Note: the PDK is modified. The flow below ran on IHP SG13G2 with a modified .lib file, in which the cells' delays, pin capacitances and power were randomly rescaled. The results are therefore not those of the original IHP SG13G2. The other PDK files (.lef, .gds, wire RC) are unchanged.

**src/rtl/pred_pkg.sv**
```systemverilog
// Shared definitions for the intra-prediction mode selector: default geometry,
// source index constants, FSM state type and the flat sample-offset helper.
package pred_pkg;

  localparam int DEF_BLK  = 4;
  localparam int DEF_BW   = 8;
  localparam int DEF_NSRC = 3;

  localparam int SRC_DC     = 0;
  localparam int SRC_PLANAR = 1;
  localparam int SRC_ANG    = 2;

  typedef enum logic {
    IDLE   = 1'b0,
    STREAM = 1'b1
  } state_e;

  // Bit offset of sample (s,r,c) inside the flat candidate bus.
  function automatic int sample_off(input int s, input int r, input int c,
                                    input int blk, input int bw);
    return ((s * blk + r) * blk + c) * bw;
  endfunction

endpackage

```
**src/rtl/pred_blk_buf.sv**
```systemverilog
// Block buffer: BLK rows of BLK*BW bits, written as a whole block in one cycle
// and read one row at a time through a row-indexed mux.
module pred_blk_buf
  import pred_pkg::*;
#(
  parameter int BLK = DEF_BLK,
  parameter int BW  = DEF_BW,
  parameter int RIW = (BLK > 1) ? $clog2(BLK) : 1
) (
  input  logic                   clk,
  input  logic                   wr_en,
  input  logic [BLK*BLK*BW-1:0]  wr_blk,
  input  logic [RIW-1:0]         rd_row,
  output logic [BLK*BW-1:0]      rd_data
);

  localparam int ROW_W = BLK * BW;

  logic [ROW_W-1:0] rows_q [BLK];
  logic [ROW_W-1:0] rows_d [BLK];

  always_comb begin
    for (int r = 0; r < BLK; r++) begin
      rows_d[r] = wr_en ? wr_blk[r*ROW_W +: ROW_W] : rows_q[r];
    end
  end

  // NOTE: the sample storage has no reset on purpose; its contents are only
  // observed after a capture, so resetting it would just add reset fan-out.
  always_ff @(posedge clk) begin
    for (int r = 0; r < BLK; r++) begin
      rows_q[r] <= rows_d[r];
    end
  end

  assign rd_data = rows_q[rd_row];

endmodule

```
**src/rtl/pred_mode_sel_stream.sv**
```systemverilog
// Captures the MODE_SEL-chosen candidate block and streams it out row by row
// under valid/ready. Optional OUT_MODE tag port: define PRED_MODE_TAG_EN.
module pred_mode_sel_stream
  import pred_pkg::*;
#(
  parameter int  BLK  = DEF_BLK,
  parameter int  BW   = DEF_BW,
  parameter int  NSRC = DEF_NSRC,
  localparam int SELW = (NSRC > 1) ? $clog2(NSRC) : 1,
  localparam int RIW  = (BLK > 1) ? $clog2(BLK) : 1
) (
  input  logic                       CLK_LOW,
  input  logic                       RST_N,
  input  logic                       IN_VALID,
  output logic                       IN_READY,
  input  logic [SELW-1:0]            MODE_SEL,
  input  logic [NSRC*BLK*BLK*BW-1:0] PRED_IN,
  output logic                       OUT_VALID,
  input  logic                       OUT_READY,
  output logic [BLK*BW-1:0]          OUT_ROW,
  output logic [RIW-1:0]             OUT_ROW_IDX,
  output logic                       OUT_LAST,
`ifdef PRED_MODE_TAG_EN
  output logic [SELW-1:0]            OUT_MODE,
`endif
  output logic                       ERR_SEL
);

  localparam int              ROW_W    = BLK * BW;
  localparam int              BLK_W    = BLK * ROW_W;
  localparam logic [RIW-1:0]  ROW_LAST = RIW'(BLK - 1);

  state_e           state_q, state_d;
  logic [RIW-1:0]   row_q, row_d;
  logic             last_q, last_d;
  logic             valid_q, valid_d;
  logic             err_q, err_d;
  logic             in_ready;
  logic             accept;
  logic             sel_ok;
  logic [BLK_W-1:0] cand_blk;

  assign sel_ok   = int'(MODE_SEL) < NSRC;
  assign in_ready = (state_q == IDLE) || (last_q && OUT_READY);
  assign accept   = IN_VALID && in_ready;

  // Out-of-range selections fall back to the DC source.
  always_comb begin
    cand_blk = PRED_IN[sample_off(SRC_DC, 0, 0, BLK, BW) +: BLK_W];
    for (int s = 1; s < NSRC; s++) begin
      if (int'(MODE_SEL) == s) begin
        cand_blk = PRED_IN[sample_off(s, 0, 0, BLK, BW) +: BLK_W];
      end
    end
  end

  // NOTE: every signal gets its hold value first so no path leaves it
  // unassigned, which would otherwise infer a latch.
  always_comb begin
    state_d = state_q;
    row_d   = row_q;
    last_d  = last_q;
    valid_d = valid_q;
    err_d   = err_q;

    case (state_q)
      IDLE: begin
        if (IN_VALID) begin
          state_d = STREAM;
          row_d   = '0;
          last_d  = (BLK == 1);
          valid_d = 1'b1;
        end
      end
      STREAM: begin
        if (OUT_READY) begin
          if (!last_q) begin
            row_d  = row_q + RIW'(1);
            last_d = (row_q + RIW'(1)) == ROW_LAST;
          end else if (IN_VALID) begin
            row_d  = '0;
            last_d = (BLK == 1);
          end else begin
            state_d = IDLE;
            row_d   = '0;
            last_d  = 1'b0;
            valid_d = 1'b0;
          end
        end
      end
      default: begin
        state_d = IDLE;
        row_d   = '0;
        last_d  = 1'b0;
        valid_d = 1'b0;
      end
    endcase

    if (accept && !sel_ok) begin
      err_d = 1'b1;
    end
  end

  // NOTE: state registers use non-blocking assignments so every flop samples
  // the pre-edge values regardless of statement order.
  always_ff @(posedge CLK_LOW or negedge RST_N) begin
    if (!RST_N) begin
      state_q <= IDLE;
      row_q   <= '0;
      last_q  <= 1'b0;
      valid_q <= 1'b0;
      err_q   <= 1'b0;
    end else begin
      state_q <= state_d;
      row_q   <= row_d;
      last_q  <= last_d;
      valid_q <= valid_d;
      err_q   <= err_d;
    end
  end

`ifdef PRED_MODE_TAG_EN
  logic [SELW-1:0] mode_q, mode_d;

  always_comb begin
    mode_d = mode_q;
    if (accept) begin
      mode_d = sel_ok ? MODE_SEL : '0;
    end
  end

  always_ff @(posedge CLK_LOW or negedge RST_N) begin
    if (!RST_N) begin
      mode_q <= '0;
    end else begin
      mode_q <= mode_d;
    end
  end

  assign OUT_MODE = mode_q;
`endif

  pred_blk_buf #(
    .BLK (BLK),
    .BW  (BW),
    .RIW (RIW)
  ) u_buf (
    .clk     (CLK_LOW),
    .wr_en   (accept),
    .wr_blk  (cand_blk),
    .rd_row  (row_q),
    .rd_data (OUT_ROW)
  );

  assign IN_READY    = in_ready;
  assign OUT_VALID   = valid_q;
  assign OUT_ROW_IDX = row_q;
  assign OUT_LAST    = last_q;
  assign ERR_SEL     = err_q;

endmodule

```
**config.mk**
```make
export PLATFORM = ihp-sg13g2
export DESIGN_NAME = pred_mode_sel_stream
export DESIGN_NICKNAME = d
export VERILOG_FILES = /design/src/rtl/pred_pkg.sv /design/src/rtl/pred_blk_buf.sv /design/src/rtl/pred_mode_sel_stream.sv
export SDC_FILE = /design/constraint.sdc
export NUM_CORES = 1
export LEC_CHECK = 0
export BUFFER_PORTS_ARGS = -buffer_cell sg13g2_buf_2
export CAP_MARGIN = 20
export CORE_ASPECT_RATIO = 0.9
export CORE_MARGIN = 17
export CORE_UTILIZATION = 50
export DETAILED_ROUTE_END_ITERATION = 16
export HOLD_SLACK_MARGIN = 0.06
export LIB_FILES = /design/modified/sg13g2_stdcell_typ_1p20V_25C.lib
export PLACE_DENSITY = 0.79
export REMOVE_ABC_BUFFERS = 1
export SLEW_MARGIN = 20
export SYNTH_ARGS = -nofsm -noshare
export SYNTH_HDL_FRONTEND = slang
export SYNTH_HIERARCHICAL = 1
export SYNTH_SLANG_ARGS = --single-unit
```
**constraint.sdc**
```tcl
create_clock -name CLK_LOW -period 1.48 [get_ports CLK_LOW]
set_clock_uncertainty 0.05 [all_clocks]
set_input_delay 0.074 -clock CLK_LOW [delete_from_list [all_inputs] [get_ports CLK_LOW]]
set_output_delay 0.074 -clock CLK_LOW [all_outputs]
set_load 0.1 [all_outputs]
```
**ihp-sg13g2_excerpts/config.mk**
```make
# From ihp-sg13g2/config.mk (excerpt)
# A value set with ?= is a default, which the design's own settings replace.
export DONT_USE_CELLS += \
sg13g2_lgcp_1 \
sg13g2_sighold \
sg13g2_slgcp_1 \
sg13g2_dfrbp_2
export MIN_ROUTING_LAYER    ?= Metal2
export MAX_ROUTING_LAYER    ?= Metal5
```
**ihp-sg13g2_excerpts/tech.lef**
```lef
# From ihp-sg13g2/lef/sg13g2_tech.lef (excerpt)
LAYER Metal2
  TYPE ROUTING ;
  DIRECTION VERTICAL ;
  PITCH 0.48 ;
  WIDTH 0.20 ;
END Metal2
LAYER Metal3
  TYPE ROUTING ;
  DIRECTION HORIZONTAL ;
  PITCH 0.42 ;
  WIDTH 0.20 ;
END Metal3
LAYER Metal4
  TYPE ROUTING ;
  DIRECTION VERTICAL ;
  PITCH 0.48 ;
  WIDTH 0.20 ;
END Metal4
LAYER Metal5
  TYPE ROUTING ;
  DIRECTION HORIZONTAL ;
  PITCH 0.42 ;
  WIDTH 0.20 ;
END Metal5
# From ihp-sg13g2/lef/sg13g2_stdcell.lef (excerpt)
SITE CoreSite
  CLASS CORE ;
  SIZE 0.48 BY 3.78 ;
END CoreSite
```
**ihp-sg13g2_excerpts/setRC.tcl**
```tcl
# From ihp-sg13g2/setRC.tcl (excerpt)
# Resistance in kohm and capacitance in pF, per um of wire. Final timing uses extracted values instead.
set_layer_rc -layer Metal2 -resistance 2.53519E-03 -capacitance 1.69121E-04
set_layer_rc -layer Metal3 -resistance 1.54329E-03 -capacitance 1.82832E-04
set_layer_rc -layer Metal4 -resistance 6.31424E-04 -capacitance 1.66454E-04
set_layer_rc -layer Metal5 -resistance 6.84051E-04 -capacitance 8.57431E-05
set_wire_rc -signal -resistance 2.07259E-03 -capacitance 1.73072E-04
set_wire_rc -clock -resistance 2.48603E-03 -capacitance 1.44812E-04
```
**ihp-sg13g2_excerpts/modified/cells.lib**
```liberty
/* modified .lib: these are not the original PDK's values */
/* Excerpt of the modified library that the flow read. Cells: for some kinds of gate, the type with
   the most total area after synthesis of the first run. It also covers part of the worst setup path
   after layout of the first run. Some of that path's arcs have their delay table, with only the
   index points near the path's slews and loads. Of an arc's conditions, only those that set its
   delay on the path are kept. The other tables are samples, cut to their first index points. Other
   cells, attributes and tables are omitted. */
/* /design/modified/sg13g2_stdcell_typ_1p20V_25C.lib (modified) */
library (sg13g2_stdcell_typ_1p20V_25C) {
  delay_model : table_lookup;
  capacitive_load_unit (1,pf);
  leakage_power_unit : "1pW";
  time_unit : "1ns";
  voltage_unit : "1V";
  nom_voltage : 1.2;
  power_lut_template (POWER_7x7ds1) {
    variable_1 : input_transition_time;
    variable_2 : total_output_net_capacitance;
  }
  lu_table_template (TIMING_DELAY_7x7ds1) {
    variable_1 : input_net_transition;
    variable_2 : total_output_net_capacitance;
  }
  power_lut_template (passive_POWER_7x1ds1) {
    variable_1 : input_transition_time;
  }
  cell (sg13g2_a21oi_1) {
    area : 9.072;
    cell_leakage_power : 99.595;
    pin (Y) {
      direction : "output";
      function : "!((A1*A2)+B1)";
      timing () {
        related_pin : "A2";
        timing_sense : negative_unate;
        timing_type : combinational;
        cell_fall (TIMING_DELAY_7x7ds1) {
          index_1 ("0.0186, 0.0966");
          index_2 ("0.001, 0.0234");
          values ( \
            "0.0393538, 0.124419", \
            "0.0652727, 0.158025" \
          );
        }
      }
    }
    pin (A1) {
      direction : "input";
      capacitance : 0.00440032;
      rise_capacitance : 0.00435944;
      fall_capacitance : 0.0044412;
    }
    pin (A2) {
      direction : "input";
      capacitance : 0.00445226;
      rise_capacitance : 0.0045199;
      fall_capacitance : 0.00438461;
    }
    pin (B1) {
      direction : "input";
      capacitance : 0.0042023;
      rise_capacitance : 0.00430525;
      fall_capacitance : 0.00409937;
    }
  }
  cell (sg13g2_and2_1) {
    area : 9.072;
    cell_leakage_power : 123.849;
    pin (X) {
      direction : "output";
      function : "(A*B)";
      timing () {
        related_pin : "A";
        timing_sense : positive_unate;
        timing_type : combinational;
        cell_rise (TIMING_DELAY_7x7ds1) {
          index_1 ("0.0186, 0.0966");
          index_2 ("0.001, 0.0234");
          values ( \
            "0.0510491, 0.104013", \
            "0.0758351, 0.129549" \
          );
        }
      }
    }
    pin (A) {
      direction : "input";
      capacitance : 0.00246628;
      rise_capacitance : 0.00246804;
      fall_capacitance : 0.00246452;
    }
    pin (B) {
      direction : "input";
      capacitance : 0.00246004;
      rise_capacitance : 0.00251181;
      fall_capacitance : 0.00240826;
    }
  }
  cell (sg13g2_buf_1) {
    area : 7.2576;
    pin (X) {
      direction : "output";
      function : "A";
      timing () {
        related_pin : "A";
        timing_sense : positive_unate;
        timing_type : combinational;
        cell_rise (TIMING_DELAY_7x7ds1) {
          index_1 ("0.0186, 0.0966, 0.174, 0.3294");
          index_2 ("0.001, 0.0234, 0.039, 0.0648");
          values ( \
            "0.0511919, 0.118774, 0.163658, 0.237744", \
            "0.0854635, 0.153705, 0.198661, 0.272631", \
            "0.106902, 0.175902, 0.220773, 0.294867", \
            "0.136895, 0.208785, 0.253572, 0.327331" \
          );
        }
      }
    }
    pin (A) {
      direction : "input";
      capacitance : 0.00298767;
      rise_capacitance : 0.0030264;
      fall_capacitance : 0.00294895;
    }
  }
  cell (sg13g2_buf_2) {
    area : 9.072;
    pin (X) {
      direction : "output";
      function : "A";
      timing () {
        related_pin : "A";
        timing_sense : positive_unate;
        timing_type : combinational;
        cell_rise (TIMING_DELAY_7x7ds1) {
          index_1 ("0.0186, 0.0966, 0.174, 0.3294, 0.6408");
          index_2 ("0.001, 0.0468, 0.078, 0.1296");
          values ( \
            "0.0577503, 0.129988, 0.175066, 0.249176", \
            "0.0963137, 0.169665, 0.214693, 0.288751", \
            "0.121265, 0.196142, 0.241239, 0.315389", \
            "0.157376, 0.236609, 0.280972, 0.35469", \
            "0.206965, 0.296381, 0.340279, 0.41326" \
          );
        }
      }
    }
    pin (A) {
      direction : "input";
      capacitance : 0.00345742;
      rise_capacitance : 0.00351516;
      fall_capacitance : 0.00339969;
    }
  }
  cell (sg13g2_buf_8) {
    area : 23.5872;
    cell_leakage_power : 886.643;
    pin (X) {
      direction : "output";
      function : "A";
    }
    pin (A) {
      direction : "input";
      capacitance : 0.0113068;
      rise_capacitance : 0.0114957;
      fall_capacitance : 0.011118;
    }
  }
  cell (sg13g2_dfrbpq_1) {
    area : 48.9888;
    cell_leakage_power : 408.413;
    pin (Q) {
      direction : "output";
      function : "IQ";
      timing () {
        related_pin : "CLK";
        timing_sense : non_unate;
        timing_type : rising_edge;
        cell_rise (TIMING_DELAY_7x7ds1) {
          index_1 ("0.0186, 0.0966, 0.174");
          index_2 ("0.001, 0.0234");
          values ( \
            "0.184448, 0.261436", \
            "0.228782, 0.306448", \
            "0.259071, 0.336595" \
          );
        }
      }
    }
    pin (CLK) {
      direction : "input";
      capacitance : 0.00324053;
      rise_capacitance : 0.00347414;
      fall_capacitance : 0.00296797;
      internal_power () {
        rise_power (passive_POWER_7x1ds1) {
          index_1 ("0.0186, 0.0966");
          values ( \
            "0.00806416, 0.00778216" \
          );
        }
      }
    }
    pin (D) {
      direction : "input";
      capacitance : 0.00166096;
      rise_capacitance : 0.00164915;
      fall_capacitance : 0.00167277;
    }
    pin (RESET_B) {
      direction : "input";
      capacitance : 0.00595139;
      rise_capacitance : 0.00596301;
      fall_capacitance : 0.0059417;
    }
    ff (IQ,IQN) {
      clear : "RESET_B'";
      clocked_on : "CLK";
      next_state : "D";
    }
  }
  cell (sg13g2_dlygate4sd3_1) {
    area : 16.3296;
    pin (X) {
      direction : "output";
      function : "A";
      timing () {
        related_pin : "A";
        timing_sense : positive_unate;
        timing_type : combinational;
        cell_rise (TIMING_DELAY_7x7ds1) {
          index_1 ("0.0186, 0.0966, 0.174");
          index_2 ("0.001, 0.0234");
          values ( \
            "0.355403, 0.435644", \
            "0.397239, 0.477519", \
            "0.428144, 0.508339" \
          );
        }
      }
    }
    pin (A) {
      direction : "input";
      capacitance : 0.00198231;
      rise_capacitance : 0.00195777;
      fall_capacitance : 0.00200686;
    }
  }
  cell (sg13g2_inv_1) {
    area : 5.4432;
    cell_leakage_power : 97.655;
    pin (Y) {
      direction : "output";
      function : "!(A)";
      timing () {
        related_pin : "A";
        timing_sense : negative_unate;
        timing_type : combinational;
        cell_rise (TIMING_DELAY_7x7ds1) {
          index_1 ("0.0186, 0.0966, 0.174");
          index_2 ("0.001, 0.0234, 0.039");
          values ( \
            "0.0250889, 0.103574, 0.156327", \
            "0.0485967, 0.155402, 0.210257", \
            "0.0603403, 0.196457, 0.257709" \
          );
        }
      }
    }
    pin (A) {
      direction : "input";
      capacitance : 0.00355564;
      rise_capacitance : 0.00361981;
      fall_capacitance : 0.00349148;
    }
  }
  cell (sg13g2_mux2_1) {
    area : 18.144;
    cell_leakage_power : 312.851;
    pin (X) {
      direction : "output";
      function : "(!S*A0)+(S*A1)";
      timing () {
        related_pin : "A1";
        timing_sense : positive_unate;
        timing_type : combinational;
        cell_fall (TIMING_DELAY_7x7ds1) {
          index_1 ("0.0966, 0.174, 0.3294");
          index_2 ("0.001, 0.0234");
          values ( \
            "0.115808, 0.183993", \
            "0.137429, 0.207527", \
            "0.16969, 0.244615" \
          );
        }
      }
      internal_power () {
        related_pin : "S";
        rise_power (POWER_7x7ds1) {
          index_1 ("0.0186, 0.0966");
          index_2 ("0.001, 0.0234, 0.039");
          values ( \
            "0.00925831, 0.00964652, 0.00967457", \
            "0.00916514, 0.00953366, 0.00959323" \
          );
        }
      }
    }
    pin (A0) {
      direction : "input";
      capacitance : 0.00316983;
      rise_capacitance : 0.00321823;
      fall_capacitance : 0.00312141;
    }
    pin (A1) {
      direction : "input";
      capacitance : 0.00328846;
      rise_capacitance : 0.00333667;
      fall_capacitance : 0.00324024;
    }
    pin (S) {
      direction : "input";
      capacitance : 0.00575735;
      rise_capacitance : 0.00581011;
      fall_capacitance : 0.00570459;
    }
  }
  cell (sg13g2_nand2b_1) {
    area : 9.072;
    cell_leakage_power : 97.7497;
    pin (Y) {
      direction : "output";
      function : "!(!A_N*B)";
      timing () {
        related_pin : "B";
        timing_sense : negative_unate;
        timing_type : combinational;
        cell_fall (TIMING_DELAY_7x7ds1) {
          index_1 ("0.0966, 0.174, 0.3294");
          index_2 ("0.001, 0.0234");
          values ( \
            "0.067286, 0.184763", \
            "0.0829685, 0.218714", \
            "0.103408, 0.274747" \
          );
        }
      }
    }
    pin (A_N) {
      direction : "input";
      capacitance : 0.0031839;
      rise_capacitance : 0.00322638;
      fall_capacitance : 0.00314141;
    }
    pin (B) {
      direction : "input";
      capacitance : 0.00429603;
      rise_capacitance : 0.00446407;
      fall_capacitance : 0.004128;
    }
  }
  cell (sg13g2_nor2_1) {
    area : 7.2576;
    cell_leakage_power : 88.7281;
    pin (Y) {
      direction : "output";
      function : "!(A+B)";
      timing () {
        related_pin : "A";
        timing_sense : negative_unate;
        timing_type : combinational;
        cell_rise (TIMING_DELAY_7x7ds1) {
          index_1 ("0.0186, 0.0966");
          index_2 ("0.001, 0.0234");
          values ( \
            "0.0469816, 0.193667", \
            "0.0734839, 0.228525" \
          );
        }
      }
    }
    pin (A) {
      direction : "input";
      capacitance : 0.00370963;
      rise_capacitance : 0.00367486;
      fall_capacitance : 0.0037444;
    }
    pin (B) {
      direction : "input";
      capacitance : 0.00356125;
      rise_capacitance : 0.00365118;
      fall_capacitance : 0.00347131;
    }
  }
  cell (sg13g2_o21ai_1) {
    area : 9.072;
    cell_leakage_power : 101.312;
    pin (Y) {
      direction : "output";
      function : "!((A1+A2)*B1)";
      timing () {
        related_pin : "B1";
        timing_sense : negative_unate;
        timing_type : combinational;
        when : "(!A1 * A2)";
        cell_rise (TIMING_DELAY_7x7ds1) {
          index_1 ("0.0186, 0.0966, 0.174");
          index_2 ("0.001, 0.0234");
          values ( \
            "0.0199206, 0.0789359", \
            "0.0379939, 0.111915", \
            "0.0475093, 0.139422" \
          );
        }
      }
      internal_power () {
        related_pin : "B1";
        rise_power (POWER_7x7ds1) {
          index_1 ("0.0186, 0.0966, 0.174");
          index_2 ("0.001, 0.0234, 0.039");
          values ( \
            "0.00182971, 0.00238457, 0.00237633", \
            "0.00166401, 0.00212956, 0.00217166", \
            "0.00182421, 0.00197327, 0.00212059" \
          );
        }
      }
    }
    pin (A1) {
      direction : "input";
      capacitance : 0.00485503;
      rise_capacitance : 0.00498842;
      fall_capacitance : 0.00472164;
    }
    pin (A2) {
      direction : "input";
      capacitance : 0.00481046;
      rise_capacitance : 0.00507966;
      fall_capacitance : 0.00454127;
    }
    pin (B1) {
      direction : "input";
      capacitance : 0.00462187;
      rise_capacitance : 0.00475145;
      fall_capacitance : 0.00449228;
    }
  }
  cell (sg13g2_tiehi) {
    area : 7.2576;
    cell_leakage_power : 60.9694;
    pin (L_HI) {
      direction : "output";
      function : "1";
    }
  }
}
```
Results with the modified .lib:
Cells and area after synthesis of the first run, for the excerpt's cell types:

Cells by type
* dfrbpq_1: number 134, area of all instances 6564.5 um2
* mux2_1: number 257, area of all instances 4663.0 um2
* o21ai_1: number 134, area of all instances 1215.6 um2
* a21oi_1: number 131, area of all instances 1188.4 um2
* nand2b_1: number 129, area of all instances 1170.3 um2
* nor2_1: number 130, area of all instances 943.5 um2
* buf_8: number 39, area of all instances 919.9 um2
* buf_2: number 16, area of all instances 145.2 um2
* buf_1: number 11, area of all instances 79.8 um2
* inv_1: number 5, area of all instances 27.2 um2
* and2_1: number 2, area of all instances 18.1 um2
* tiehi: number 1, area of all instances 7.3 um2
* types not in the excerpt (7): number 71, area of all instances 2287.9 um2
* total: number 1060, area of all instances 19230.8 um2

Slew, load and delay along the final worst setup path of the first run:

Loads are pin plus wire capacitance. Wire resistance can move a delay away from a plain table lookup.

* path type: input-to-reg
* arrival at the input port: 0.0740 ns

Arcs
* buf_2: pins A->X, edges rise->rise, input wire delay 0.0001 ns, input transition 0.0001 ns, fanout 3, load capacitance 0.0352 pF, cell delay 0.1020 ns
* buf_8: pins A->X, edges rise->rise, input wire delay 0.0006 ns, input transition 0.0827 ns, fanout 8, load capacitance 0.1034 pF, cell delay 0.1288 ns
* buf_8: pins A->X, edges rise->rise, input wire delay 0.0051 ns, input transition 0.0673 ns, fanout 2, load capacitance 0.0144 pF, cell delay 0.0873 ns
* buf_1: pins A->X, edges rise->rise, input wire delay 0.0002 ns, input transition 0.0236 ns, fanout 8, load capacitance 0.0429 pF, cell delay 0.1768 ns
* buf_2: pins A->X, edges rise->rise, input wire delay 0.0004 ns, input transition 0.1849 ns, fanout 8, load capacitance 0.0553 pF, cell delay 0.2109 ns
* buf_1: pins A->X, edges rise->rise, input wire delay 0.0009 ns, input transition 0.1239 ns, fanout 3, load capacitance 0.0235 pF, cell delay 0.1616 ns
* nand2b_1: pins B->Y, edges rise->fall, input wire delay 0.0003 ns, input transition 0.1054 ns, fanout 1, load capacitance 0.0125 pF, cell delay 0.1306 ns
* o21ai_1: pins B1->Y, edges fall->rise, input wire delay 0.0002 ns, input transition 0.0995 ns, fanout 1, load capacitance 0.0111 pF, cell delay 0.0720 ns
* dlygate4sd3_1: pins A->X, edges rise->rise, input wire delay 0.0002 ns, input transition 0.1081 ns, fanout 1, load capacitance 0.0158 pF, cell delay 0.4547 ns
* a21oi_1: pins A2->Y, edges rise->fall, input wire delay 0.0004 ns, input transition 0.0851 ns, fanout 1, load capacitance 0.0162 pF, cell delay 0.1235 ns
* mux2_1: pins A1->X, edges fall->fall, input wire delay 0.0004 ns, input transition 0.1228 ns, fanout 1, load capacitance 0.0083 pF, cell delay 0.1454 ns

* data arrival time: 1.8764 ns
* data required time: 1.7150 ns
* path slack: -0.1613 ns

Results with the modified .lib:
==> impl_metrics.sql, run 1 <==
INSERT INTO impl_metrics (metric_group, metric, value, unit) VALUES
('run_status', 'status', 'complete, but fails checks', ''),
('run_status', 'violations', 'fanout limit, setup timing', ''),
('setup_path', 'top_family_by_delay_on_critical_path', 'buffers and inverters', ''),
('sta', 'layout_min_cycle_time', '1.64', 'ns'),
('clock_tree', 'clk-insertion-delay-late', '0.42', 'ns'),
('worst_hold_path', 'hold_path_depth', '5', ''),
('setup_path', 'setup.worst_path.class', 'in2reg', ''),
('sta', 'tightestPinTransition', '0.283', 'ns'),
('setup_path', 'timing.reg2reg.worst_path_depth', '6', ''),
('floorplanning', 'row_count', '48', ''),
('floorplanning', 'start_util', '51.4', '%'),
('setup_path', 'req_time_crit_path', '1.72', 'ns'),
('place', 'dpl.hpwl', '37700', 'µm'),
('yosys', 'synth_cells', '1060', ''),
('setup_path', 'arrival_time_reported_for_the_critical_path_endpoint', '1.88', 'ns'),
('power_and_ir_drop', 'power_density_over_cell_area', '654', 'nW/µm²'),
('drt', 'detail_route.iter0.violations', '1585', ''),
('cells_and_area', 'design.final.nets', '2595', ''),
('floorplanning', 'nWellTaps', '0', ''),
('drt', 'avgViaCountPerCell', '6.65', ''),
('power_and_ir_drop', 'peakVddDrop', '11500', 'µV'),
('setup_path', 'startpoint_type', 'input pin', ''),
('sta', 'min_period_over_period', '111', '%'),
('floorplanning', 'die-height', '220', 'µm'),
('yosys', 'ys_seq_elements', '134', ''),
('setup_path', 'critPathMaxStageDelay', '0.45', 'ns'),
('floorplanning', 'core_region_area', '37400', 'µm²'),
('floorplanning', 'top_level_ports', '428', ''),
('global_route', 'track_usage', '16.3', '%'),
('clock_tree', 'clock-root-buffer', 'buf_8', ''),
('drt', 'drc', '0', ''),
('yosys', 'postSynthAreaPerCell', '18.1', 'µm²'),
('setup_path', 'crit_cells', '11', ''),
('place', 'port_buffers', '427', ''),
('global_route', 'grt-ovfl-total', '0', ''),
('global_route', 'global_route_wire_length_before_repair', '99100', 'µm'),
('setup_path', 'critPathCaptureType', 'register', ''),
('yosys', 'synth_cell_type_count', '19', ''),
('clock_tree', 'clk_transition_reported_paths', '0.03', 'ns'),
('sta', 'drv_fanout', '1', ''),
('cells_and_area', 'area.growth.synth_to_final', '71.7', '%'),
('setup_path', 'crit_slowest_cell', 'dlygate4sd3_1', ''),
('place', 'place_ws', '-0.0204', 'ns'),
('place', 'globalplace.congestion', '0.626', ''),
('setup_path', 'critical_path.cell_chain', 'buf_2 -> buf_8 -> buf_8 -> buf_1 -> buf_2 -> buf_1 -> nand2b_1 -> o21ai_1 -> dlygate4sd3_1 -> a21oi_1 -> mux2_1', ''),
('yosys', 'synthesis.yosys.warnings', '4', ''),
('global_route', 'first_global_vias', '12900', ''),
('drt', 'route.antenna.remaining_nets', '0', ''),
('drt', 'via_count', '14700', ''),
('cells_and_area', 'n_antenna_cell', '0', ''),
('floorplanning', 'floorplan.die_area', '53000', 'µm²'),
('sta', 'endpoints_failing_setup', '24', ''),
('floorplanning', 'die_width', '241', 'µm'),
('drt', 'first_pass_detailed_route_iteration_total', '5', ''),
('clock_tree', 'clockBufferDepth', '3', ''),
('sta', 'max_slew_margin', '88.7', '%'),
('sta', 'drv_slew', '0', ''),
('drt', 'wl_per_cell', '37.5', 'µm'),
('setup_path', 'timing.critical_path.buf_inv', '7', ''),
('power_and_ir_drop', 'total_power', '21.6', 'mW'),
('setup_path', 'ff2ff_setup_slack', '0.09', 'ns'),
('drt', 'wirelength', '82800', 'µm'),
('yosys', 'syn_area', '19200', 'µm²'),
('sta', 'fmaxAchievable', '0.609', 'GHz'),
('cells_and_area', 'nFillCells', '840', ''),
('sta', 'final.setup.worst_slack', '-0.161', 'ns'),
('cells_and_area', 'most-common-layout-cells', 'dlygate4sd3_1 (441), buf_2 (436), mux2_1 (257)', ''),
('cells_and_area', 'layout_commonest_cell', 'dlygate4sd3_1', ''),
('global_route', 'grt_max_degree', '17', ''),
('yosys', 'synth.yosys.seq_area_share', '34.1', '%'),
('cells_and_area', 'final_layout_size_suffix_gt1_share', '25.8', '%'),
('sta', 'timing_hold_violations_final', '0', ''),
('clock_tree', 'cts_buffers', '49', ''),
('setup_path', 'cp_max_fo', '8', ''),
('clock_tree', 'ctsHtreeMaxLevel', '5', ''),
('sta', 'grt_setup_unrepaired', 'true', ''),
('clock_tree', 'cts_tree', 'built', ''),
('global_route', 'initial_antenna_violation_count', '0', ''),
('power_and_ir_drop', 'power.leakage', '851', 'nW'),
('worst_hold_path', 'hold_path.class', 'in2reg', ''),
('clock_tree', 'numClockSinks', '134', ''),
('flow_run', 'max_cap_viol', '0', '');
-- final timing paths --
| path | startpoint | endpoint |
|---|---|---|
| worst max-delay path | MODE_SEL[0] | u_buf/rows_q[2][24] |
| worst min register to register | u_buf/rows_q[1][22] | u_buf/rows_q[1][22] |
| min in group asynchronous | RST_N | ERR_SEL |
| max in group asynchronous | RST_N | OUT_LAST |
| worst min-delay path | PRED_IN[166] | u_buf/rows_q[1][6] |
| worst max register to register | OUT_LAST | u_buf/rows_q[0][4] |
-- power by group --
part / internal, mW / switching [mW]
Clock: 2.67 / 1.72
Sequential: 5.39 / 0.921
Combinational: 4.58 / 6.31
-- synthesized netlist by cell type --
cell type	count	area, µm²
a21o_1	1	12.7
a21oi_1	131	1190
nor2b_1	2	18.1
buf_2	16	145
buf_8	39	920
nand2_1	5	36.3
tiehi	1	7.26
nor2_1	130	943
a22oi_1	1	10.8
inv_1	5	27.2
and2_1	2	18.1
mux2_1	257	4660
mux4_1	32	1220
buf_4	12	174
o21ai_1	134	1220
dfrbpq_1	134	6560
buf_1	11	79.8
buf_16	18	816
nand2b_1	129	1170
-- worst min-delay path, stage by stage --
cell,delay (ns)
buf_2,0.06
mux2_1,0.09
nor2_1,0.05
a21oi_1,0.05
mux2_1,0.08
-- registers in the layout, indices dropped and copies added, names as in the netlist --
| register | count |
|---|---|
| u_buf/rows_q | 128 |
| OUT_ROW_IDX | 2 |
| ERR_SEL | 1 |
| OUT_LAST | 1 |
| OUT_VALID | 1 |
| state_q | 1 |
-- stage by stage --
stage          util (%)  instance area (µm²)  setup TNS [ns]  hold slack, ns  std cells
4_1_cts            83.3                31200               0         -0.0534       2116
3_3_place_gp       63.0                23600               0           0.264       1701
6_report           88.2                33000           -1.07          0.0172       2209
5_1_grt            88.2                33000           -1.56         0.00159       2209
2_1_floorplan         -                18000         -565.81           0.138       1091
3_5_place_dp       63.1                23600          -0.112           0.267       1704
-- cell families after synthesis --
logic type / synth area share (%)
compound gates: 12.6
buf+inv: 11.2
flops: 34.1
mux: 30.6
other cells: 0.0377
simple gates: 11.4
-- repair_timing --
action	CTS	global route
hold buffers	354	95
endpoints found under the hold margin	139	48
endpoints found under the setup margin	41	87
gates resized for setup	37	75
setup buffers	3	2
-- area by class of cell --
type,instances,area [µm²],area share (%)
tie,128,929,2.81
sequential,134,6570,19.9
multi-input combinational,824,10500,31.8
timing repair buffer,1063,13400,40.7
clock buffer,55,1560,4.72
inverter,5,27.2,0.0824
-- per-layer routing --
metal   routed length, µm  global-route usage (%)
Metal5                244                       0
Metal4              14800                    2.96
Metal3              29400                    21.4
Metal2              38500                    43.9
Note: power is estimated with default switching activity, not from simulation.
==> inputs of run 2 (changes only) <==
--- a/config.mk
+++ b/config.mk
@@ -7,7 +7,6 @@
 export LEC_CHECK = 0
 export BUFFER_PORTS_ARGS = -buffer_cell sg13g2_buf_2
 export CAP_MARGIN = 20
-export CORE_ASPECT_RATIO = 0.9
 export CORE_MARGIN = 17
 export CORE_UTILIZATION = 50
 export DETAILED_ROUTE_END_ITERATION = 16
Results with the modified .lib:
==> run 2 against run 1 <==
  * The flow still finishes with violations (fanout limit, setup timing)
  * First-iteration DRC count grew 16%
  * Total power grew 0.36%
  * Global-route usage shrank 0.15 points
  * Die area is essentially flat
  * Critical endpoint is now u_buf/rows_q[3][8]
  * Count of clock-buffer cells in the layout is the same
  * Worst setup slack gained 0.084 ns
  * Routed wire length shrank 2.9%
  * Combinational power is essentially flat
==> impl_metrics.sql, run 2 (synthesized netlist as in run 1, its figures left out) <==
INSERT INTO impl_metrics (metric_group, metric, value, unit) VALUES
('cells_and_area', 'largest_reg_flops', '128', ''),
('cells_and_area', 'nFillCells', '920', ''),
('flow_run', 'max_cap_viol', '0', ''),
('setup_path', 'startpoint_type', 'input pin', ''),
('power_and_ir_drop', 'power_density_over_cell_area', '662', 'nW/µm²'),
('sta', 'final.setup.worst_slack', '-0.0769', 'ns'),
('sta', 'tightestPinTransition', '0.266', 'ns'),
('floorplanning', 'core_region_area', '37700', 'µm²'),
('drt', 'wirelength_metal2', '38700', 'µm'),
('global_route', 'grt-ovfl-total', '0', ''),
('floorplanning', 'die_width', '230', 'µm'),
('drt', 'wl_metal4', '12800', 'µm'),
('sta', 'max_slew_margin', '89.4', '%'),
('setup_path', 'ff2ff_setup_slack', '0.12', 'ns'),
('setup_path', 'cp_max_fo', '8', ''),
('place', 'place.detailed.instances', '1715', ''),
('setup_path', 'crit_path_start', 'MODE_SEL[0]', ''),
('sta', 'grt_setup_unrepaired', 'true', ''),
('global_route', 'global_route_wire_length_before_repair', '98000', 'µm'),
('floorplanning', 'start_util', '51.1', '%'),
('cells_and_area', 'final_layout_size_suffix_gt1_share', '26.0', '%'),
('sta', 'fmaxAchievable', '0.642', 'GHz'),
('global_route', 'grt_max_degree', '17', ''),
('sta', 'timing_hold_violations_final', '0', ''),
('drt', 'detailroute.wirelength.metal3', '28800', 'µm'),
('clock_tree', 'cts_tree', 'built', ''),
('cells_and_area', 'finalNonFillerCells', '2189', ''),
('run_status', 'violations', 'fanout limit, setup timing', ''),
('cells_and_area', 'area.growth.synth_to_final', '70.3', '%'),
('sta', 'layout_min_cycle_time', '1.56', 'ns'),
('worst_hold_path', 'hold_path.class', 'in2reg', ''),
('clock_tree', 'numClockSinks', '134', ''),
('floorplanning', 'die-height', '230', 'µm'),
('place', 'port_buffers', '427', ''),
('place', 'dpl.hpwl', '37700', 'µm'),
('sta', 'drv_fanout', '1', ''),
('drt', 'wirelength', '80400', 'µm'),
('power_and_ir_drop', 'peakVddDrop', '20500', 'µV'),
('floorplanning', 'nWellTaps', '0', ''),
('floorplanning', 'floorplan.die_area', '53000', 'µm²'),
('drt', 'avgViaCountPerCell', '6.58', ''),
('power_and_ir_drop', 'power.leakage', '867', 'nW'),
('global_route', 'first_global_vias', '12900', ''),
('setup_path', 'critPathCaptureType', 'register', ''),
('drt', 'drc', '0', ''),
('sta', 'min_period_over_period', '105', '%'),
('setup_path', 'crit-reg2reg-capture', 'u_buf/rows_q[2][6]', ''),
('cells_and_area', 'n_antenna_cell', '0', ''),
('setup_path', 'crit-reg2reg-launch', 'OUT_LAST', ''),
('drt', 'detail_route.iter0.violations', '1843', ''),
('clock_tree', 'cts_buffers', '49', ''),
('sta', 'endpoints_failing_setup', '11', ''),
('drt', 'route.antenna.remaining_nets', '0', ''),
('place', 'globalplace.congestion', '0.616', ''),
('global_route', 'initial_antenna_violation_count', '0', ''),
('drt', 'first_pass_detailed_route_iteration_total', '5', ''),
('sta', 'drv_slew', '0', ''),
('drt', 'wl_per_cell', '36.7', 'µm'),
('clock_tree', 'clock-root-buffer', 'buf_8', ''),
('setup_path', 'req_time_crit_path', '1.72', 'ns'),
('clock_tree', 'clk-insertion-delay-late', '0.43', 'ns'),
('cells_and_area', 'most-common-layout-cells', 'buf_2 (447), dlygate4sd3_1 (416), mux2_1 (257)', ''),
('run_status', 'status', 'complete, but fails checks', ''),
('cells_and_area', 'design.final.nets', '2575', ''),
('setup_path', 'arrival_time_reported_for_the_critical_path_endpoint', '1.79', 'ns'),
('global_route', 'track_usage', '16.2', '%'),
('clock_tree', 'clockBufferDepth', '3', ''),
('clock_tree', 'clk_transition_reported_paths', '0.03', 'ns'),
('drt', 'via_count', '14400', ''),
('setup_path', 'setup.worst_path.class', 'in2reg', ''),
('cells_and_area', 'layout_commonest_cell', 'buf_2', ''),
('setup_path', 'timing.reg2reg.worst_path_depth', '6', ''),
('setup_path', 'destination_of_the_critical_timing_path', 'u_buf/rows_q[3][8]', ''),
('cells_and_area', 'largest-register', 'u_buf/rows_q', ''),
('clock_tree', 'ctsHtreeMaxLevel', '5', ''),
('floorplanning', 'top_level_ports', '428', ''),
('floorplanning', 'row_count', '51', ''),
('power_and_ir_drop', 'total_power', '21.7', 'mW');
[run 2: cell count changes in the layout (fill, tap and decap cells not counted), sizes merged]
cell | previous run | this run
dlygate4sd2 | 4 | 1
buf | 673 | 681
dlygate4sd3 | 441 | 416
[run 2: final cells by class]
| class | count | area (µm²) | area share [%] |
|---|---|---|---|
| Clock buffer | 55 | 1560 | 4.76 |
| Inverter | 5 | 27.2 | 0.0831 |
| Multi-Input combinational cell | 824 | 10500 | 32.0 |
| Sequential cell | 134 | 6570 | 20.0 |
| Tie cell | 128 | 929 | 2.84 |
| Timing Repair Buffer | 1043 | 13200 | 40.2 |
[run 2: power by group]
part | internal (mW) | switching (mW)
combinational | 4.71 | 6.28
clock | 2.67 | 1.69
sequential | 5.39 | 0.928
[run 2: repair_timing]
item | 4_1_cts | 5_1_grt
gates resized for setup | 43 | 81
endpoints found under the setup margin | 34 | 97
setup buffers | 0 | 2
hold buffers | 356 | 72
endpoints found under the hold margin | 139 | 37
[run 2: metrics by stage]
step	setup slack, ns	utilization (%)	instance area (µm²)	setup TNS (ns)	hold WS, ns
after floorplan	-4.09	-	18000	-565.81	0.138
after global placement	0.150	62.8	23600	0	0.260
after detailed placement	0.0559	62.8	23700	0	0.269
after CTS	0.00100	83.1	31300	0	-0.0562
after global routing	-0.140	87.0	32800	-0.872	0.00914
final	-0.0769	87.0	32800	-0.350	0.0204
[run 2: worst max-delay path, stage by stage]
cell and delay, ns:
buf_2 0.09, buf_8 0.12, buf_1 0.24, buf_1 0.17, o21ai_1 0.07, dlygate4sd3_1 0.42
a21oi_1 0.10, dlygate4sd3_1 0.40, mux2_1 0.10
[run 2: metal layers]
layer   part of all wire (%)  up-vias  track usage [%]
Metal5                 0.085        -                0
Metal3                    36     1501             20.8
Metal2                    48     6847             43.1
Metal4                    16       20             3.52
Metal1                     -     6032                -
[run 2: worst min path at each step]
stage	from	end	slack, ns	cells past startpoint
global route	PRED_IN[96]	u_buf/rows_q[3][0]	0.009	5
finish	PRED_IN[96]	u_buf/rows_q[3][0]	0.02	5
global placement	IN_VALID	OUT_VALID	0.26	3
detailed placement	IN_VALID	OUT_VALID	0.27	3
CTS	PRED_IN[162]	u_buf/rows_q[1][2]	-0.06	5
floorplan	RST_N	ERR_SEL	0.14	0
==> inputs of run 3 (changes only) <==
--- a/config.mk
+++ b/config.mk
@@ -8,11 +8,11 @@
 export BUFFER_PORTS_ARGS = -buffer_cell sg13g2_buf_2
 export CAP_MARGIN = 20
 export CORE_MARGIN = 17
-export CORE_UTILIZATION = 50
+export CORE_UTILIZATION = 53
 export DETAILED_ROUTE_END_ITERATION = 16
 export HOLD_SLACK_MARGIN = 0.06
 export LIB_FILES = /design/modified/sg13g2_stdcell_typ_1p20V_25C.lib
-export PLACE_DENSITY = 0.79
+export PLACE_DENSITY = 0.83
 export REMOVE_ABC_BUFFERS = 1
 export SLEW_MARGIN = 20
 export SYNTH_ARGS = -nofsm -noshare
Results with the modified .lib:
==> run 3 against run 2 <==
  * The run still ends with fanout limit, setup timing unresolved
  * Worst setup slack worse by 0.056 ns
  * Largest cell class unchanged
  * Combinational power up 4%
  * Design area up 0.14%
  * Hold slack worse by 0.0068 ns
  * Count of clock-buffer cells in the layout unchanged
  * Global-route usage up 2.7 points
  * First-iteration DRC count down 1.5%
==> impl_metrics.sql, run 3 (synthesized netlist as in run 1, its figures left out) <==
INSERT INTO impl_metrics (metric_group, metric, value, unit) VALUES
('cells_and_area', 'post_layout_inst_area', '32800', 'µm²'),
('cells_and_area', 'most-common-layout-cells', 'buf_2 (441), dlygate4sd3_1 (418), mux2_1 (256)', ''),
('cells_and_area', 'area.growth.synth_to_final', '70.6', '%'),
('setup_path', 'critical_path.cell_chain', 'buf_2 -> buf_8 -> buf_2 -> buf_4 -> nand2b_1 -> o21ai_1 -> dlygate4sd3_1 -> a21oi_1 -> dlygate4sd3_1 -> mux2_1', ''),
('global_route', 'grt-ovfl-total', '0', ''),
('sta', 'layout_min_cycle_time', '1.61', 'ns'),
('place', 'detailed_place.area', '23600', 'µm²'),
('run_status', 'violations', 'fanout limit, setup timing', ''),
('clock_tree', 'clk_transition_reported_paths', '0.04', 'ns'),
('global_route', 'gr-usage-metal4', '4.30', '%'),
('drt', 'detail_route.iter0.violations', '1815', ''),
('setup_path', 'setup.worst_path.class', 'in2reg', ''),
('sta', 'max_slew_margin', '88.6', '%'),
('floorplanning', 'start_util', '54.6', '%'),
('clock_tree', 'ctsHtreeMaxLevel', '5', ''),
('cells_and_area', 'final_layout_size_suffix_gt1_share', '26.5', '%'),
('sta', 'drv_fanout', '1', ''),
('place', 'port_buffers', '427', ''),
('drt', 'first_pass_detailed_route_iteration_total', '5', ''),
('flow_run', 'max_cap_viol', '0', ''),
('cells_and_area', 'nFillCells', '642', ''),
('global_route', 'top_usage_layer', 'Metal2', ''),
('cells_and_area', 'largest_reg_flops', '128', ''),
('global_route', 'global_route_wire_length_before_repair', '108000', 'µm'),
('sta', 'drv_slew', '0', ''),
('setup_path', 'startpoint_type', 'input pin', ''),
('global_route', 'track_usage', '18.8', '%'),
('drt', 'drc', '0', ''),
('floorplanning', 'die_width', '224', 'µm'),
('drt', 'avgViaCountPerCell', '6.93', ''),
('drt', 'wirelength', '87700', 'µm'),
('power_and_ir_drop', 'power_density_over_cell_area', '677', 'nW/µm²'),
('clock_tree', 'cts_tree', 'built', ''),
('floorplanning', 'top_level_ports', '428', ''),
('power_and_ir_drop', 'peakVddDrop', '13600', 'µV'),
('floorplanning', 'row_count', '49', ''),
('place', 'place.detailed.instances', '1701', ''),
('clock_tree', 'numClockSinks', '134', ''),
('setup_path', 'timing.critical_path.buf_inv', '6', ''),
('setup_path', 'critPathCaptureType', 'register', ''),
('cells_and_area', 'design.final.nets', '2564', ''),
('cells_and_area', 'n_antenna_cell', '0', ''),
('floorplanning', 'core_region_area', '35200', 'µm²'),
('drt', 'wl_per_cell', '40.3', 'µm'),
('global_route', 'groute.layer.metal2.usage', '51.9', '%'),
('cells_and_area', 'multi_input_comb_area', '10500', 'µm²'),
('drt', 'route.antenna.remaining_nets', '0', ''),
('setup_path', 'cp_max_fo', '8', ''),
('cells_and_area', 'layout_commonest_cell', 'buf_2', ''),
('worst_hold_path', 'hold_path.class', 'in2reg', ''),
('place', 'dpl.hpwl', '38100', 'µm'),
('setup_path', 'req_time_crit_path', '1.73', 'ns'),
('clock_tree', 'clk-insertion-delay-late', '0.43', 'ns'),
('cells_and_area', 'finalNonFillerCells', '2178', ''),
('cells_and_area', 'largest-register', 'u_buf/rows_q', ''),
('sta', 'timing_hold_violations_final', '0', ''),
('setup_path', 'crit_slowest_cell', 'dlygate4sd3_1', ''),
('sta', 'final.setup.worst_slack', '-0.133', 'ns'),
('sta', 'min_period_over_period', '109', '%'),
('drt', 'via_count', '15100', ''),
('cells_and_area', 'finalCoreUtilization', '93.2', '%'),
('global_route', 'globalRoutemetal3Util', '23.0', '%'),
('sta', 'tightestPinTransition', '0.286', 'ns'),
('sta', 'endpoints_failing_setup', '24', ''),
('global_route', 'first_global_vias', '13200', ''),
('setup_path', 'top_family_by_delay_on_critical_path', 'buffers and inverters', ''),
('clock_tree', 'cts_buffers', '49', ''),
('floorplanning', 'nWellTaps', '0', ''),
('setup_path', 'ff2ff_setup_slack', '-0.01', 'ns'),
('global_route', 'initial_antenna_violation_count', '0', ''),
('setup_path', 'critPathMaxStageDelay', '0.44', 'ns'),
('global_route', 'grt_max_degree', '17', ''),
('sta', 'grt_setup_unrepaired', 'true', ''),
('clock_tree', 'clockBufferDepth', '3', ''),
('place', 'globalplace.congestion', '0.600', ''),
('cells_and_area', 'layout.area.seq', '6570', 'µm²'),
('clock_tree', 'clock-root-buffer', 'buf_8', ''),
('run_status', 'status', 'complete, but fails checks', ''),
('power_and_ir_drop', 'power.leakage', '729', 'nW'),
('floorplanning', 'die-height', '224', 'µm'),
('floorplanning', 'floorplan.die_area', '50400', 'µm²'),
('setup_path', 'arrival_time_reported_for_the_critical_path_endpoint', '1.86', 'ns'),
('sta', 'fmaxAchievable', '0.620', 'GHz');
==> run 3: cell count changes in the layout (fill, tap and decap cells not counted) <==
cell,delta
buf_8,+6
mux2_2,+1
buf_4,+8
buf_1,-20
dlygate4sd3_1,+2
mux2_1,-1
buf_2,-6
buf_16,-1
==> run 3: through the flow <==
stage / setup slack (ns) / power [mW] / hold WS, ns / TNS (ns)
6_report: -0.133 / 22.2 / 0.0135 / -1.14
5_1_grt: -0.176 / 22.7 / 0.0245 / -3.15
4_1_cts: -0.0335 / 20.3 / -0.0571 / -0.159
3_5_place_dp: -0.00858 / 14.9 / 0.264 / -0.00858
3_3_place_gp: 0.177 / 14.7 / 0.262 / 0
2_1_floorplan: -4.09 / 13.6 / 0.138 / -565.81
==> run 3: area by class of cell <==
type	count	share of cell area (%)
tie	128	2.83
multi-input combinational	824	32.0
sequential	134	20.0
inverter	5	0.0830
timing repair buffer	1032	40.3
clock buffer	55	4.75
==> run 3: worst min-delay path, cell delays in order <==
cell and delay [ns]:
buf_2 0.07, mux2_1 0.10, nor2_1 0.05, a21oi_1 0.05, mux2_1 0.08
==> run 3: routing by layer <==
layer	wire length, µm	part of all wire (%)
Metal5	114	0.13
Metal4	16800	19
Metal3	30200	34
Metal2	40600	46
==> run 3: worst paths after layout <==
path,endpoint,depth (start not counted),startpoint
worst max-delay path,u_buf/rows_q[1][9],10,MODE_SEL[0]
worst min-delay path,u_buf/rows_q[3][12],5,PRED_IN[108]
worst max register to register,u_buf/rows_q[1][26],6,OUT_LAST
worst min register to register,u_buf/rows_q[1][5],1,u_buf/rows_q[1][5]
max in group asynchronous,state_q,2,RST_N
min in group asynchronous,OUT_ROW_IDX[1],2,RST_N
==> run 3: power breakdown <==
part / switching (mW) / internal, mW
Clock: 1.79 / 2.67
Combinational: 6.51 / 4.85
Sequential: 0.983 / 5.39
Total: 9.28 / 12.9
==> run 3: timing repair <==
action                                  CTS  global route
endpoints found under the setup margin   32            99
setup buffers                             0             3
pin swaps                                 0             0
gates resized for setup                  42            83
hold endpoints to repair                139            46
hold buffers                            352            84
